**src/rtl/alu_pkg.sv**
```systemverilog
// Shared width, operation encoding and word type for the registered ALU.
package alu_pkg;

   localparam int W = 8;

   typedef enum logic [2:0] {
      ALU_ADD = 3'b000,
      ALU_SUB = 3'b001,
      ALU_AND = 3'b010,
      ALU_OR  = 3'b011,
      ALU_XOR = 3'b100,
      ALU_SLL = 3'b101,
      ALU_SRA = 3'b110,
      ALU_SLT = 3'b111
   } alu_op_e;

   typedef logic signed [W-1:0] word_t;

endpackage

```
**src/rtl/alu_core.sv**
```systemverilog
// Purely combinational ALU datapath: selects one of eight operations and flags a zero result.
module alu_core
   import alu_pkg::*;
(
   input  logic [2:0]   sel_i,
   input  logic [W-1:0] a_i,
   input  logic [W-1:0] b_i,
   output logic [W-1:0] result_o,
   output logic         zero_o
);

   word_t aS;
   word_t bS;
   word_t resultS;

   assign aS = word_t'(a_i);
   assign bS = word_t'(b_i);

   // Shifts use only the low three bits of B so the amount never exceeds the word width.
   always_comb begin
      resultS = '0;
      case (alu_op_e'(sel_i))
         ALU_ADD: resultS = aS + bS;
         ALU_SUB: resultS = aS - bS;
         ALU_AND: resultS = aS & bS;
         ALU_OR:  resultS = aS | bS;
         ALU_XOR: resultS = aS ^ bS;
         ALU_SLL: resultS = aS << bS[2:0];
         ALU_SRA: resultS = aS >>> bS[2:0];
         ALU_SLT: resultS = (aS < bS) ? word_t'(1) : word_t'(0);
         default: resultS = '0;
      endcase
   end

   assign result_o = resultS;
   assign zero_o   = (resultS == '0);

endmodule

```
**src/rtl/alu_ip.sv**
```systemverilog
// Registered ALU: wraps alu_core and holds the result and zero flag for one cycle of latency.
module alu_ip
   import alu_pkg::*;
(
   input  logic         clk,
   input  logic         rst,
   input  logic [2:0]   sel,
   input  logic [W-1:0] A,
   input  logic [W-1:0] B,
   output logic [W-1:0] C,
   output logic         Z
);

   logic [W-1:0] cD;
   logic [W-1:0] cQ;
   logic         zD;
   logic         zQ;

   alu_core uCore (
      .sel_i    (sel),
      .a_i      (A),
      .b_i      (B),
      .result_o (cD),
      .zero_o   (zD)
   );

   // Z is registered alongside C from the same next value so the two never disagree.
   always_ff @(posedge clk) begin
      if (rst) begin
         cQ <= '0;
         zQ <= 1'b1;
      end else begin
         cQ <= cD;
         zQ <= zD;
      end
   end

   assign C = cQ;
   assign Z = zQ;

endmodule

```
**config.mk**
```make
export PLATFORM = asap7
export DESIGN_NAME = alu_ip
export DESIGN_NICKNAME = d
export VERILOG_FILES = /design/src/rtl/alu_pkg.sv /design/src/rtl/alu_core.sv /design/src/rtl/alu_ip.sv
export SDC_FILE = /design/constraint.sdc
export NUM_CORES = 1
export LEC_CHECK = 0
export ABC_AREA = 1
export BUFFER_PORTS_ARGS = -buffer_cell BUFx2_ASAP7_75t_R
export CORE_UTILIZATION = 50
export CORNER = BC
export CTS_CLUSTER_DIAMETER = 25
export DETAILED_ROUTE_END_ITERATION = 10
export GPL_TIMING_DRIVEN = 0
export PLACE_DENSITY = 0.74
export SETUP_SLACK_MARGIN = 2.0
export SLEW_MARGIN = 10
export SYNTH_ARGS = -nofsm -noshare
export SYNTH_HDL_FRONTEND = slang
export SYNTH_SLANG_ARGS = --single-unit
export TNS_END_PERCENT = 5
```
**constraint.sdc**
```tcl
# times in ps, capacitances in fF
create_clock -name clk -period 280 [get_ports clk]
set_input_delay 28 -clock clk [delete_from_list [all_inputs] [get_ports clk]]
set_output_delay 28 -clock clk [all_outputs]
set_load 1 [all_outputs]
```
* Yosys cells after proc, flatten, opt, wreduce, memory -nomap -nowiden
Cells that the tools add are included.
** Storage, ports and cells
- Input bits :: 21
- Latch bits :: 0
- ROM bits :: 0
- Word-level logic and storage cells :: 21
- Memory bits (writable) :: 0
- Memories kept :: 0
- Output and inout bits :: 9
- Register bits after elaboration :: 9
** Cells by class
- Bitwise gates (word level) :: 3
- Multiplexer cells :: 2
- Div/mod/pow operators :: 0
- Add/subtract/negate cells :: 2
- Reductions and logical operators :: 2
- Equality and inequality tests :: 7
- Multipliers :: 0
- Shifts and indexed selects :: 2
- $lt $le $gt $ge :: 1
** Operator list (number)
- $pmux 8 s8 :: 1
- $eq 3x3->1 const B :: 4
- $add 8x8->8 :: 1
- $and 8x8->8 :: 1
- $logic_not 8->1 :: 1
- $lt 8x8->1 :: 1
- $or 8x8->8 :: 1
- $shl 8x3->8 :: 1
- $sshr 8x3->8 :: 1
- $sub 8x8->8 :: 1
- $xor 8x8->8 :: 1
- $eq 3x2->1 const B :: 2
- $eq 3x1->1 const B :: 1
- $logic_not 3->1 :: 1
- $mux 1 :: 1

* Depth between registers and ports, before layout
Gate-level depths: netlist (run 1).
- Depth after elaboration :: 4
- Gate-level depth with buffers :: 19
- Mapped depth without buffers :: 18

* Modules after synthesis
Synthesis (run 1) repeated with hierarchy kept, for this count alone.
** Unflattened totals
- Cell total of the unflattened synthesis :: 360
- Area, all modules :: 37.354 µm²
** By module, submodules not included
- alu_core :: times used 1, cells each 322, area an instance 32.878 µm², sequential area each 0.000 µm²
- alu_ip :: times used 1, cells each 38, area an instance 4.476 µm², sequential area each 2.624 µm²

* Least setup slack after synthesis (run 1)
No wires, ideal clock.
- Path kind :: input -> register
- Start :: input B[1]
- End :: register zQ, in the netlist Z
- Stages :: 16
- Path buffers :: 2
- Required time :: 268.8 ps
- Arrival :: 271.0 ps
- Path slack :: -2.2 ps
- Library setup time :: 11.2 ps
- Cell sequence :: BUFx6f > INVx5 > BUFx4f > MAJx2 > AO21x1 > AOI21x1 > OA21x2 > FAx1 > FAx1 > XNOR2x2 > OAI21x1 > NOR2x1 > NAND2x1 > NOR2x1 > NAND2x1 > OAI21x1
** Between the ends
- Cells in the longest elaborated chain, start to end :: 4
- Elaborated cells between the ends (all ways) :: 11
- Classes of those cells :: add/sub (2); order compare (1); shift (2); mux (2); bitwise (3); reduce/logical (1)
** RTL lines
- start: declaration :: line alu_ip.sv:9 : input logic [W-1:0] B,
- $lt 8x8->1 :: line alu_core.sv:30 : ALU_SLT: resultS = (aS < bS) ? word_t'(1) : word_t'(0);
- $mux 1 :: line alu_core.sv:30
- $pmux 8 s8 * :: line alu_core.sv:22 : case (alu_op_e'(sel_i))
- $logic_not 8->1 * :: line alu_core.sv:36 : assign zero_o = (resultS == '0);
- end signal: assignment :: line alu_ip.sv:34 : zQ <= zD;
- end: declaration :: line alu_ip.sv:17 : logic zQ;
Every way passes the cells marked *; elsewhere a longest branch is shown, timed or not.
A chain may end at the register's enable or synchronous reset.

* Final worst setup path (run 1)
Ends and elaborated chain as after synthesis.

==> flow_summary.rst, run 1 <==
.. list-table::
   :header-rows: 1

   * - Metric
     - Value
   * - Post-Syn Nets
     - 336
   * - Crit. End Element
     - flop
   * - Worst-path maximum fanout
     - 10
   * - Final cell utilization of the core
     - 59.6%
   * - CTS sink cnt
     - 9
   * - Warning count from the yosys run
     - 1
   * - Global routing usage on M3
     - 18.2%
   * - Effective utilization at floorplan
     - 52.6%
   * - Number of global-route vias before repair
     - 2336
   * - Num rows
     - 29
   * - Post-Route Hold Slack
     - 15.9 ps
   * - Share of cells above drive strength 1
     - 28.6%
   * - IO buf count
     - 21
   * - GRT Util Overall
     - 8.16%
   * - Hold Path Class
     - primary input to flop
   * - Layout overhead on the synthesized area
     - 13.4%
   * - Root Buffer Master
     - BUFx2_ASAP7_75t_R
   * - Gate count after technology mapping
     - 309
   * - Worst-case vdd ir drop
     - 1430 µV
   * - Required time at the endpoint of the critical path
     - 300 ps
   * - Cell accounting for the most synthesized area
     - NAND2x1_ASAP7_75t_R
   * - Final WL
     - 648 µm
   * - Via density per instance
     - 6.17
   * - Max Root-Sink Buffers
     - 2
   * - Detailed-placement wirelength estimate
     - 571 µm
   * - Max-cap violations
     - 0
   * - M2 demand-to-capacity share in global routing
     - 17.7%
   * - Top cell type's share of synthesized area
     - 13.1%
   * - Largest net degree at the start of global routing
     - 11
   * - TritonCTS Buffers
     - 3
   * - Area of the mapped netlist
     - 33.3 µm²
   * - Unrepaired setup endpoints after global routing
     - no
   * - Crit start category
     - primary input
   * - Syn Area/Cell
     - 0.108 µm²
   * - Post-layout minimum cycle time
     - 266 ps
   * - Initial detailed-routing violation count
     - 18
   * - Post-layout net count
     - 367
   * - Busiest metal layer after global routing
     - M3
   * - Final count of pins violating max slew
     - 0
   * - H-tree depth
     - 1
   * - Max frequency
     - 3.75 GHz
   * - Wire length of the first global-routing pass
     - 1060 µm
   * - Drc violations
     - 0
   * - Cell area power density
     - 7270 mW/mm²
   * - Overall overflow remaining after global route
     - 0
   * - I/O Pins
     - 30
   * - Die height
     - 10.2 µm
   * - Hold buffer count at cts
     - 0
   * - Total of flip-flops plus latches after synthesis
     - 9
   * - Horizontal extent of the die
     - 10.2 µm
   * - TritonCTS clock tree
     - done
   * - Data arrival time of the critical path
     - 286 ps
   * - Transition at the pin with the smallest max-transition slack
     - 54.5 ps
   * - Count of endpoints failing hold in the final timing report
     - 0
   * - Most common library cell in the layout ignoring fill and taps
     - NAND2x1_ASAP7_75t_R
   * - Setup Crit Path Kind
     - primary input to flop
   * - Static power due to leakage
     - 23.4 nW
   * - Detail Route Antenna Nets
     - 0
   * - Number of antenna repair diodes
     - 0
   * - Global-route M4 utilization
     - 1.49%
   * - Status
     - completed
   * - Floorplan die area
     - 103 µm²
   * - Post-layout total power
     - 0.000275 W
   * - WL per Instance
     - 1.63 µm
   * - Share of synthesized area occupied by flip-flops and latches
     - 7.87%
   * - Clock slew at the register clock pins of the worst setup and hold paths
     - 12 ps
   * - Commonest cells after routing, fill and taps aside
     - NAND2x1_ASAP7_75t_R (49), NOR2x1_ASAP7_75t_R (48), INVx1_ASAP7_75t_R (31), BUFx2_ASAP7_75t_R (30), AOI21x1_ASAP7_75t_R (30)
   * - Placeable core area
     - 63.4 µm²
   * - Total vias in the final route
     - 2449
   * - Final number of setup-violating endpoints
     - 0
   * - Distinct cell type count of the synthesized netlist
     - 33
   * - Dominant cells by area after synthesis
     - NAND2x1_ASAP7_75t_R (13%), NOR2x1_ASAP7_75t_R (13%), AOI21x1_ASAP7_75t_R (10%), OAI21x1_ASAP7_75t_R (9.8%), DFFHQNx1_ASAP7_75t_R (7.9%)
   * - Final clock period utilization by the worst path
     - 95.1%
   * - Gp weighted congestion
     - 0.567
   * - Total iterations of the first detailed-routing run
     - 2
   * - Slew headroom
     - 83.0%
[synth_stat cells]
cell,instances
BUFx4f_ASAP7_75t_R,3
BUFx2_ASAP7_75t_R,5
AND3x1_ASAP7_75t_R,2
INVx5_ASAP7_75t_R,3
BUFx3_ASAP7_75t_R,3
BUFx6f_ASAP7_75t_R,4
BUFx12f_ASAP7_75t_R,1
AOI221x1_ASAP7_75t_R,1
OA21x2_ASAP7_75t_R,2
OR4x1_ASAP7_75t_R,1
NAND2x1_ASAP7_75t_R,50
NAND3x1_ASAP7_75t_R,10
XOR2x2_ASAP7_75t_R,3
AOI21x1_ASAP7_75t_R,30
DFFHQNx1_ASAP7_75t_R,9
AO22x1_ASAP7_75t_R,1
NAND2x2_ASAP7_75t_R,6
OAI22x1_ASAP7_75t_R,1
NOR3x1_ASAP7_75t_R,8
INVx1_ASAP7_75t_R,32
OAI21x1_ASAP7_75t_R,28
MAJx2_ASAP7_75t_R,3
XNOR2x2_ASAP7_75t_R,6
OR2x2_ASAP7_75t_R,1
FAx1_ASAP7_75t_R,6
AO21x1_ASAP7_75t_R,17
INVx2_ASAP7_75t_R,5
XOR2x1_ASAP7_75t_R,1
NOR2x1_ASAP7_75t_R,49
NOR2x2_ASAP7_75t_R,4
NAND3x2_ASAP7_75t_R,1
INVx3_ASAP7_75t_R,5
AND2x2_ASAP7_75t_R,8
[power by group]
part           leakage [nW]  switching, W  internal [W]
logic                  21.8      0.000111     0.0000735
clock network         0.174     0.0000158     0.0000189
registers              1.44    0.00000121     0.0000549
total                  23.4      0.000128      0.000147
[flip-flops by register name (all words and copies together), names as in the netlist]
signal  cells
C           8
Z           1
[per-layer routing]
| metal | up-vias | wire, µm |
|---|---|---|
| M7 | - | 0 |
| M6 | 0 | 0 |
| M5 | 0 | 16 |
| M4 | 16 | 55 |
| M3 | 114 | 340 |
| M2 | 1298 | 235 |
| M1 | 1021 | - |
[stage by stage]
stage | cell area [µm²] | setup TNS (ps) | std cells | worst slack (ps)
after floorplan | 33.6 | 0 | 309 | 2.21
after global placement | 36.8 | -70.6 | 388 | -35.5
after detailed placement | 36.8 | -79.2 | 388 | -36.9
after CTS | 37.2 | 0 | 393 | 3.24
after global routing | 37.8 | 0 | 397 | 0.169
final | 37.8 | 0 | 397 | 13.6
[final timing paths]
| kind | from | end | slack, ps | depth (start not counted) |
|---|---|---|---|---|
| worst min-delay path | rst | C[7]$_SDFF_PP0_ | 16 | 2 |
| worst max-delay path | B[1] | Z$_SDFF_PP1_ | 14 | 20 |
[cell type report]
| cell class | instances | area [µm²] |
|---|---|---|
| Inverter | 45 | 2.60 |
| Multi-Input combinational cell | 239 | 26.7 |
| Fill cell | 398 | 25.6 |
| Buffer | 16 | 1.97 |
| Clock buffer | 4 | 0.292 |
| Tap cell | 58 | 1.69 |
| Sequential cell | 9 | 2.62 |
| Timing Repair Buffer | 26 | 1.97 |
[worst max-delay path, stage by stage]
cell	delay, ps
BUFx2_ASAP7_75t_R	15
BUFx6f_ASAP7_75t_R	16
CKINVDCx8_ASAP7_75t_R	10
NOR2x2_ASAP7_75t_R	10
NOR2x1_ASAP7_75t_R	10
AOI21x1_ASAP7_75t_R	12
OAI21x1_ASAP7_75t_R	13
AND2x2_ASAP7_75t_R	19
AOI21x1_ASAP7_75t_R	8
MAJx2_ASAP7_75t_R	22
FAx1_ASAP7_75t_R	33
INVx1_ASAP7_75t_R	11
OAI22x1_ASAP7_75t_R	10
NOR2x1_ASAP7_75t_R	11
NAND2x1_ASAP7_75t_R	8
NOR2x1_ASAP7_75t_R	11
NAND2x1_ASAP7_75t_R	8
NOR2x1_ASAP7_75t_R	10
NAND2x1_ASAP7_75t_R	8
OAI21x1_ASAP7_75t_R	9
[cell families after synthesis]
logic type	share of synthesized area (%)
AND/OR/NAND/NOR	43.1
AO/OA/AOI/OAI	26.8
buffers and inverters	12.5
XOR/XNOR	4.85
adder cells (fa/ha/maj)	4.85
flip-flops	7.87
[what timing repair did]
action | CTS | global route
endpoints found under the setup margin | 1 | 1
setup buffers | 1 | 4
resized for setup | 0 | 3
pin swaps | 1 | 5
No activity file was read; power rests on OpenSTA's default activity.
==> run 2, diff against run 1 <==
--- a/config.mk
+++ b/config.mk
@@ -12,7 +12,7 @@
 export CTS_CLUSTER_DIAMETER = 25
 export DETAILED_ROUTE_END_ITERATION = 10
 export GPL_TIMING_DRIVEN = 0
-export PLACE_DENSITY = 0.74
+export PLACE_DENSITY = 0.72
 export SETUP_SLACK_MARGIN = 2.0
 export SLEW_MARGIN = 10
 export SYNTH_ARGS = -nofsm -noshare
==> constraint.sdc (replaced) <==
# times in ps, capacitances in fF
create_clock -name clk -period 340 [get_ports clk]
set_input_delay 34 -clock clk [delete_from_list [all_inputs] [get_ports clk]]
set_output_delay 34 -clock clk [all_outputs]
set_load 5 [all_outputs]
==> run 2 against run 1 <==
  * Sequential power shrank 18%
  * Largest cell class unchanged
  * Die area stayed put
  * Setup slack gained 37 ps
  * Clock power decreased by 16%
  * Critical endpoint unchanged
  * Design area fell by 2.5%
==> flow_summary.rst, run 2 (same netlist as run 1, synthesis figures left out) <==
.. list-table::
   :header-rows: 1

   * - Metric
     - Value
   * - Switching power
     - 0.000110 W (-14%)
   * - Commonest cells after routing, fill and taps aside
     - NAND2x1_ASAP7_75t_R (50), NOR2x1_ASAP7_75t_R (49), INVx1_ASAP7_75t_R (32), BUFx2_ASAP7_75t_R (30), AOI21x1_ASAP7_75t_R (30)
   * - Floorplan die area
     - 103 µm² (unchanged)
   * - Crit. End Element
     - flop
   * - Post-layout net count
     - 362 (-1.4%)
   * - M3 WL post-DR
     - 341 µm (+0.29%)
   * - Internal power
     - 0.000118 W (-20%)
   * - Final clock period utilization by the worst path
     - 85.1%
   * - Resized Gates After CTS
     - 0 (unchanged)
   * - Overall overflow remaining after global route
     - 0 (unchanged)
   * - Max Root-Sink Buffers
     - 2 (unchanged)
   * - Cell area power density
     - 6180 mW/mm² (-15%)
   * - List of cells traversed by the critical path
     - BUFx2 -> BUFx6f -> INVx5 -> NOR2x1 -> NOR2x1 -> AOI21x1 -> OAI21x1 -> AND2x2 -> AOI21x1 -> MAJx2 -> FAx1 -> INVx1 -> OAI22x1 -> NOR2x1 -> NAND2x1 -> NOR2x1 -> NAND2x1 -> NOR2x1 -> NAND2x1 -> OAI21x1
   * - Clock slew at the register clock pins of the worst setup and hold paths
     - 13 ps (about the same)
   * - Number of antenna repair diodes
     - 0 (unchanged)
   * - Register share of total power
     - 20.3% (about the same)
   * - Slew headroom
     - 82.9% (-0.084 points)
   * - Worst-case vdd ir drop
     - 1340 µV (-6.3%)
   * - Detail Route Antenna Nets
     - 0 (unchanged)
   * - Highest cell delay on the worst timing path
     - 32 ps (about the same)
   * - Transition at the pin with the smallest max-transition slack
     - 54.7 ps (+0.269 ps)
   * - TritonCTS Buffers
     - 3 (unchanged)
   * - Hold buffer count at cts
     - 0 (unchanged)
   * - Share of power burned in the clock network
     - 12.8% (+0.2 points)
   * - Post-layout total power
     - 0.000228 W (-17%)
   * - Num rows
     - 29 (unchanged)
   * - Die height
     - 10.2 µm (unchanged)
   * - Slowest library cell on the worst path
     - FAx1_ASAP7_75t_R
   * - Worst hold path endpoint
     - C[2]$_SDFF_PP0_
   * - Static power due to leakage
     - 22.7 nW (-3.1%)
   * - Final WL
     - 647 µm (-0.15%)
   * - Placeable core area
     - 63.4 µm² (unchanged)
   * - Post-layout minimum cycle time
     - 289 ps
   * - Combinational group share of total power
     - 67.0% (about the same)
   * - Initial detailed-routing violation count
     - 21 (+3)
   * - Unrepaired setup endpoints after global routing
     - no
   * - I/O Pins
     - 30 (unchanged)
   * - Effective utilization at floorplan
     - 52.6% (unchanged)
   * - Filler instances
     - 359 (-9.8%)
   * - Kind of cell adding the most delay to the critical path
     - simple AND/OR/NAND/NOR gates
   * - Total iterations of the first detailed-routing run
     - 2 (unchanged)
   * - CTS sink cnt
     - 9 (unchanged)
   * - Drc violations
     - 0 (unchanged)
   * - TritonCTS clock tree
     - done
   * - Horizontal extent of the die
     - 10.2 µm (unchanged)
   * - Flip-flop count of the largest register after layout
     - 8 (unchanged)
   * - Setup repair bufs after CTS
     - 0 (-1)
   * - Detailed-placement wirelength estimate
     - 571 µm (about the same)
   * - Setup Crit Path Kind
     - primary input to flop
   * - Wire length of the first global-routing pass
     - 1060 µm (-0.38%)
   * - Largest net degree at the start of global routing
     - 11 (unchanged)
   * - Crit start category
     - primary input
   * - H-tree depth
     - 1 (unchanged)
   * - Root Buffer Master
     - BUFx2_ASAP7_75t_R
   * - WHS Path Cells
     - 2 (unchanged)
   * - Required time at the endpoint of the critical path
     - 366 ps (+66 ps)
   * - Gp weighted congestion
     - 0.544 (-4.0%)
   * - GRT Util Overall
     - 8.15% (about the same)
   * - M2 Routed Length
     - 235 µm (unchanged)
   * - Worst-path maximum fanout
     - 10 (unchanged)
   * - Number of global-route vias before repair
     - 2344 (+0.34%)
   * - Total vias in the final route
     - 2436 (-0.53%)
   * - Most common library cell in the layout ignoring fill and taps
     - NAND2x1_ASAP7_75t_R
   * - Max frequency
     - 3.46 GHz
   * - IO buf count
     - 21 (unchanged)
   * - Final number of setup-violating endpoints
     - 0 (unchanged)
   * - Start point of the worst hold path
     - rst
   * - Count of endpoints failing hold in the final timing report
     - 0 (unchanged)
   * - WL per Instance
     - 1.65 µm (+1.1%)
   * - Most frequent CP cell
     - NOR2x1_ASAP7_75t_R
   * - Layout overhead on the synthesized area
     - 10.5%
   * - Final count of pins violating max slew
     - 0 (unchanged)
   * - Via density per instance
     - 6.21 (+0.74%)
   * - Post-Route Setup TNS
     - 0 ps (unchanged)
   * - Hold Path Class
     - primary input to flop
   * - Data arrival time of the critical path
     - 315 ps (+29 ps)
   * - Crit path buffers/inverters
     - 4 (unchanged)
   * - Max-cap violations
     - 0 (unchanged)
   * - Routed wl M4
     - 58 µm (+5.5%)
   * - Status
     - completed
   * - Share of cells above drive strength 1
     - 26.3% (-2.3 points)
   * - Switching fraction of total power
     - 48.2% (+1.8 points)
[run 2: power by group through the flow]
stage	registers, W	logic [W]	clock network (W)
3_5_place_dp	0.0000474	0.000153	0
2_1_floorplan	0.0000473	0.000131	0
6_report	0.0000462	0.000153	0.0000291
4_1_cts	0.0000462	0.000153	0.0000293
5_1_grt	0.0000463	0.000159	0.0000300
3_3_place_gp	0.0000473	0.000152	0
[run 2: how the worst max path moves through the flow]
stage / startpoint / endpoint / slack [ps] / depth (start not counted)
4_1_cts: B[1] / Z$_SDFF_PP1_ / 52 / 20
3_3_place_gp: B[1] / Z$_SDFF_PP1_ / 16 / 17
2_1_floorplan: B[1] / Z$_SDFF_PP1_ / 52 / 16
3_5_place_dp: B[1] / Z$_SDFF_PP1_ / 16 / 20
5_1_grt: B[1] / Z$_SDFF_PP1_ / 37 / 20
6_report: B[1] / Z$_SDFF_PP1_ / 51 / 20
[run 2: through the flow]
step                      hold WS (ps)  cell area, µm²  util (%)  setup WS, ps  cells
after floorplan                   50.6            33.3         -          51.8    309
after global placement            52.3            36.6      57.7          16.2    388
after detailed placement          53.2            36.6      57.7          15.5    388
after CTS                         21.6            36.9      58.1          52.2    392
after global routing              22.2            36.9      58.1          36.6    392
final                             21.7            36.9      58.1          50.8    392
[run 2: routing by layer]
metal  vias up  global-route usage [%]  part of all wire (%)
M1        1010                       -                     -
M2        1303                    18.2                    36
M3         107                    18.2                    53
M4          16                    1.25                   9.0
M5           0                    1.26                   1.7
M6           0                       0                     0
M7           -                       0                     0
[run 2: final cells by class]
| type | instances | area [µm²] | area share [%] |
|---|---|---|---|
| Clock buffer | 4 | 0.292 | 0.791 |
| Sequential cell | 9 | 2.62 | 7.12 |
| Timing Repair Buffer | 21 | 1.53 | 4.15 |
| Multi-Input combinational cell | 239 | 26.5 | 72.0 |
| Inverter | 45 | 2.36 | 6.41 |
| Tap cell | 58 | 1.69 | 4.59 |
| Buffer | 16 | 1.82 | 4.94 |
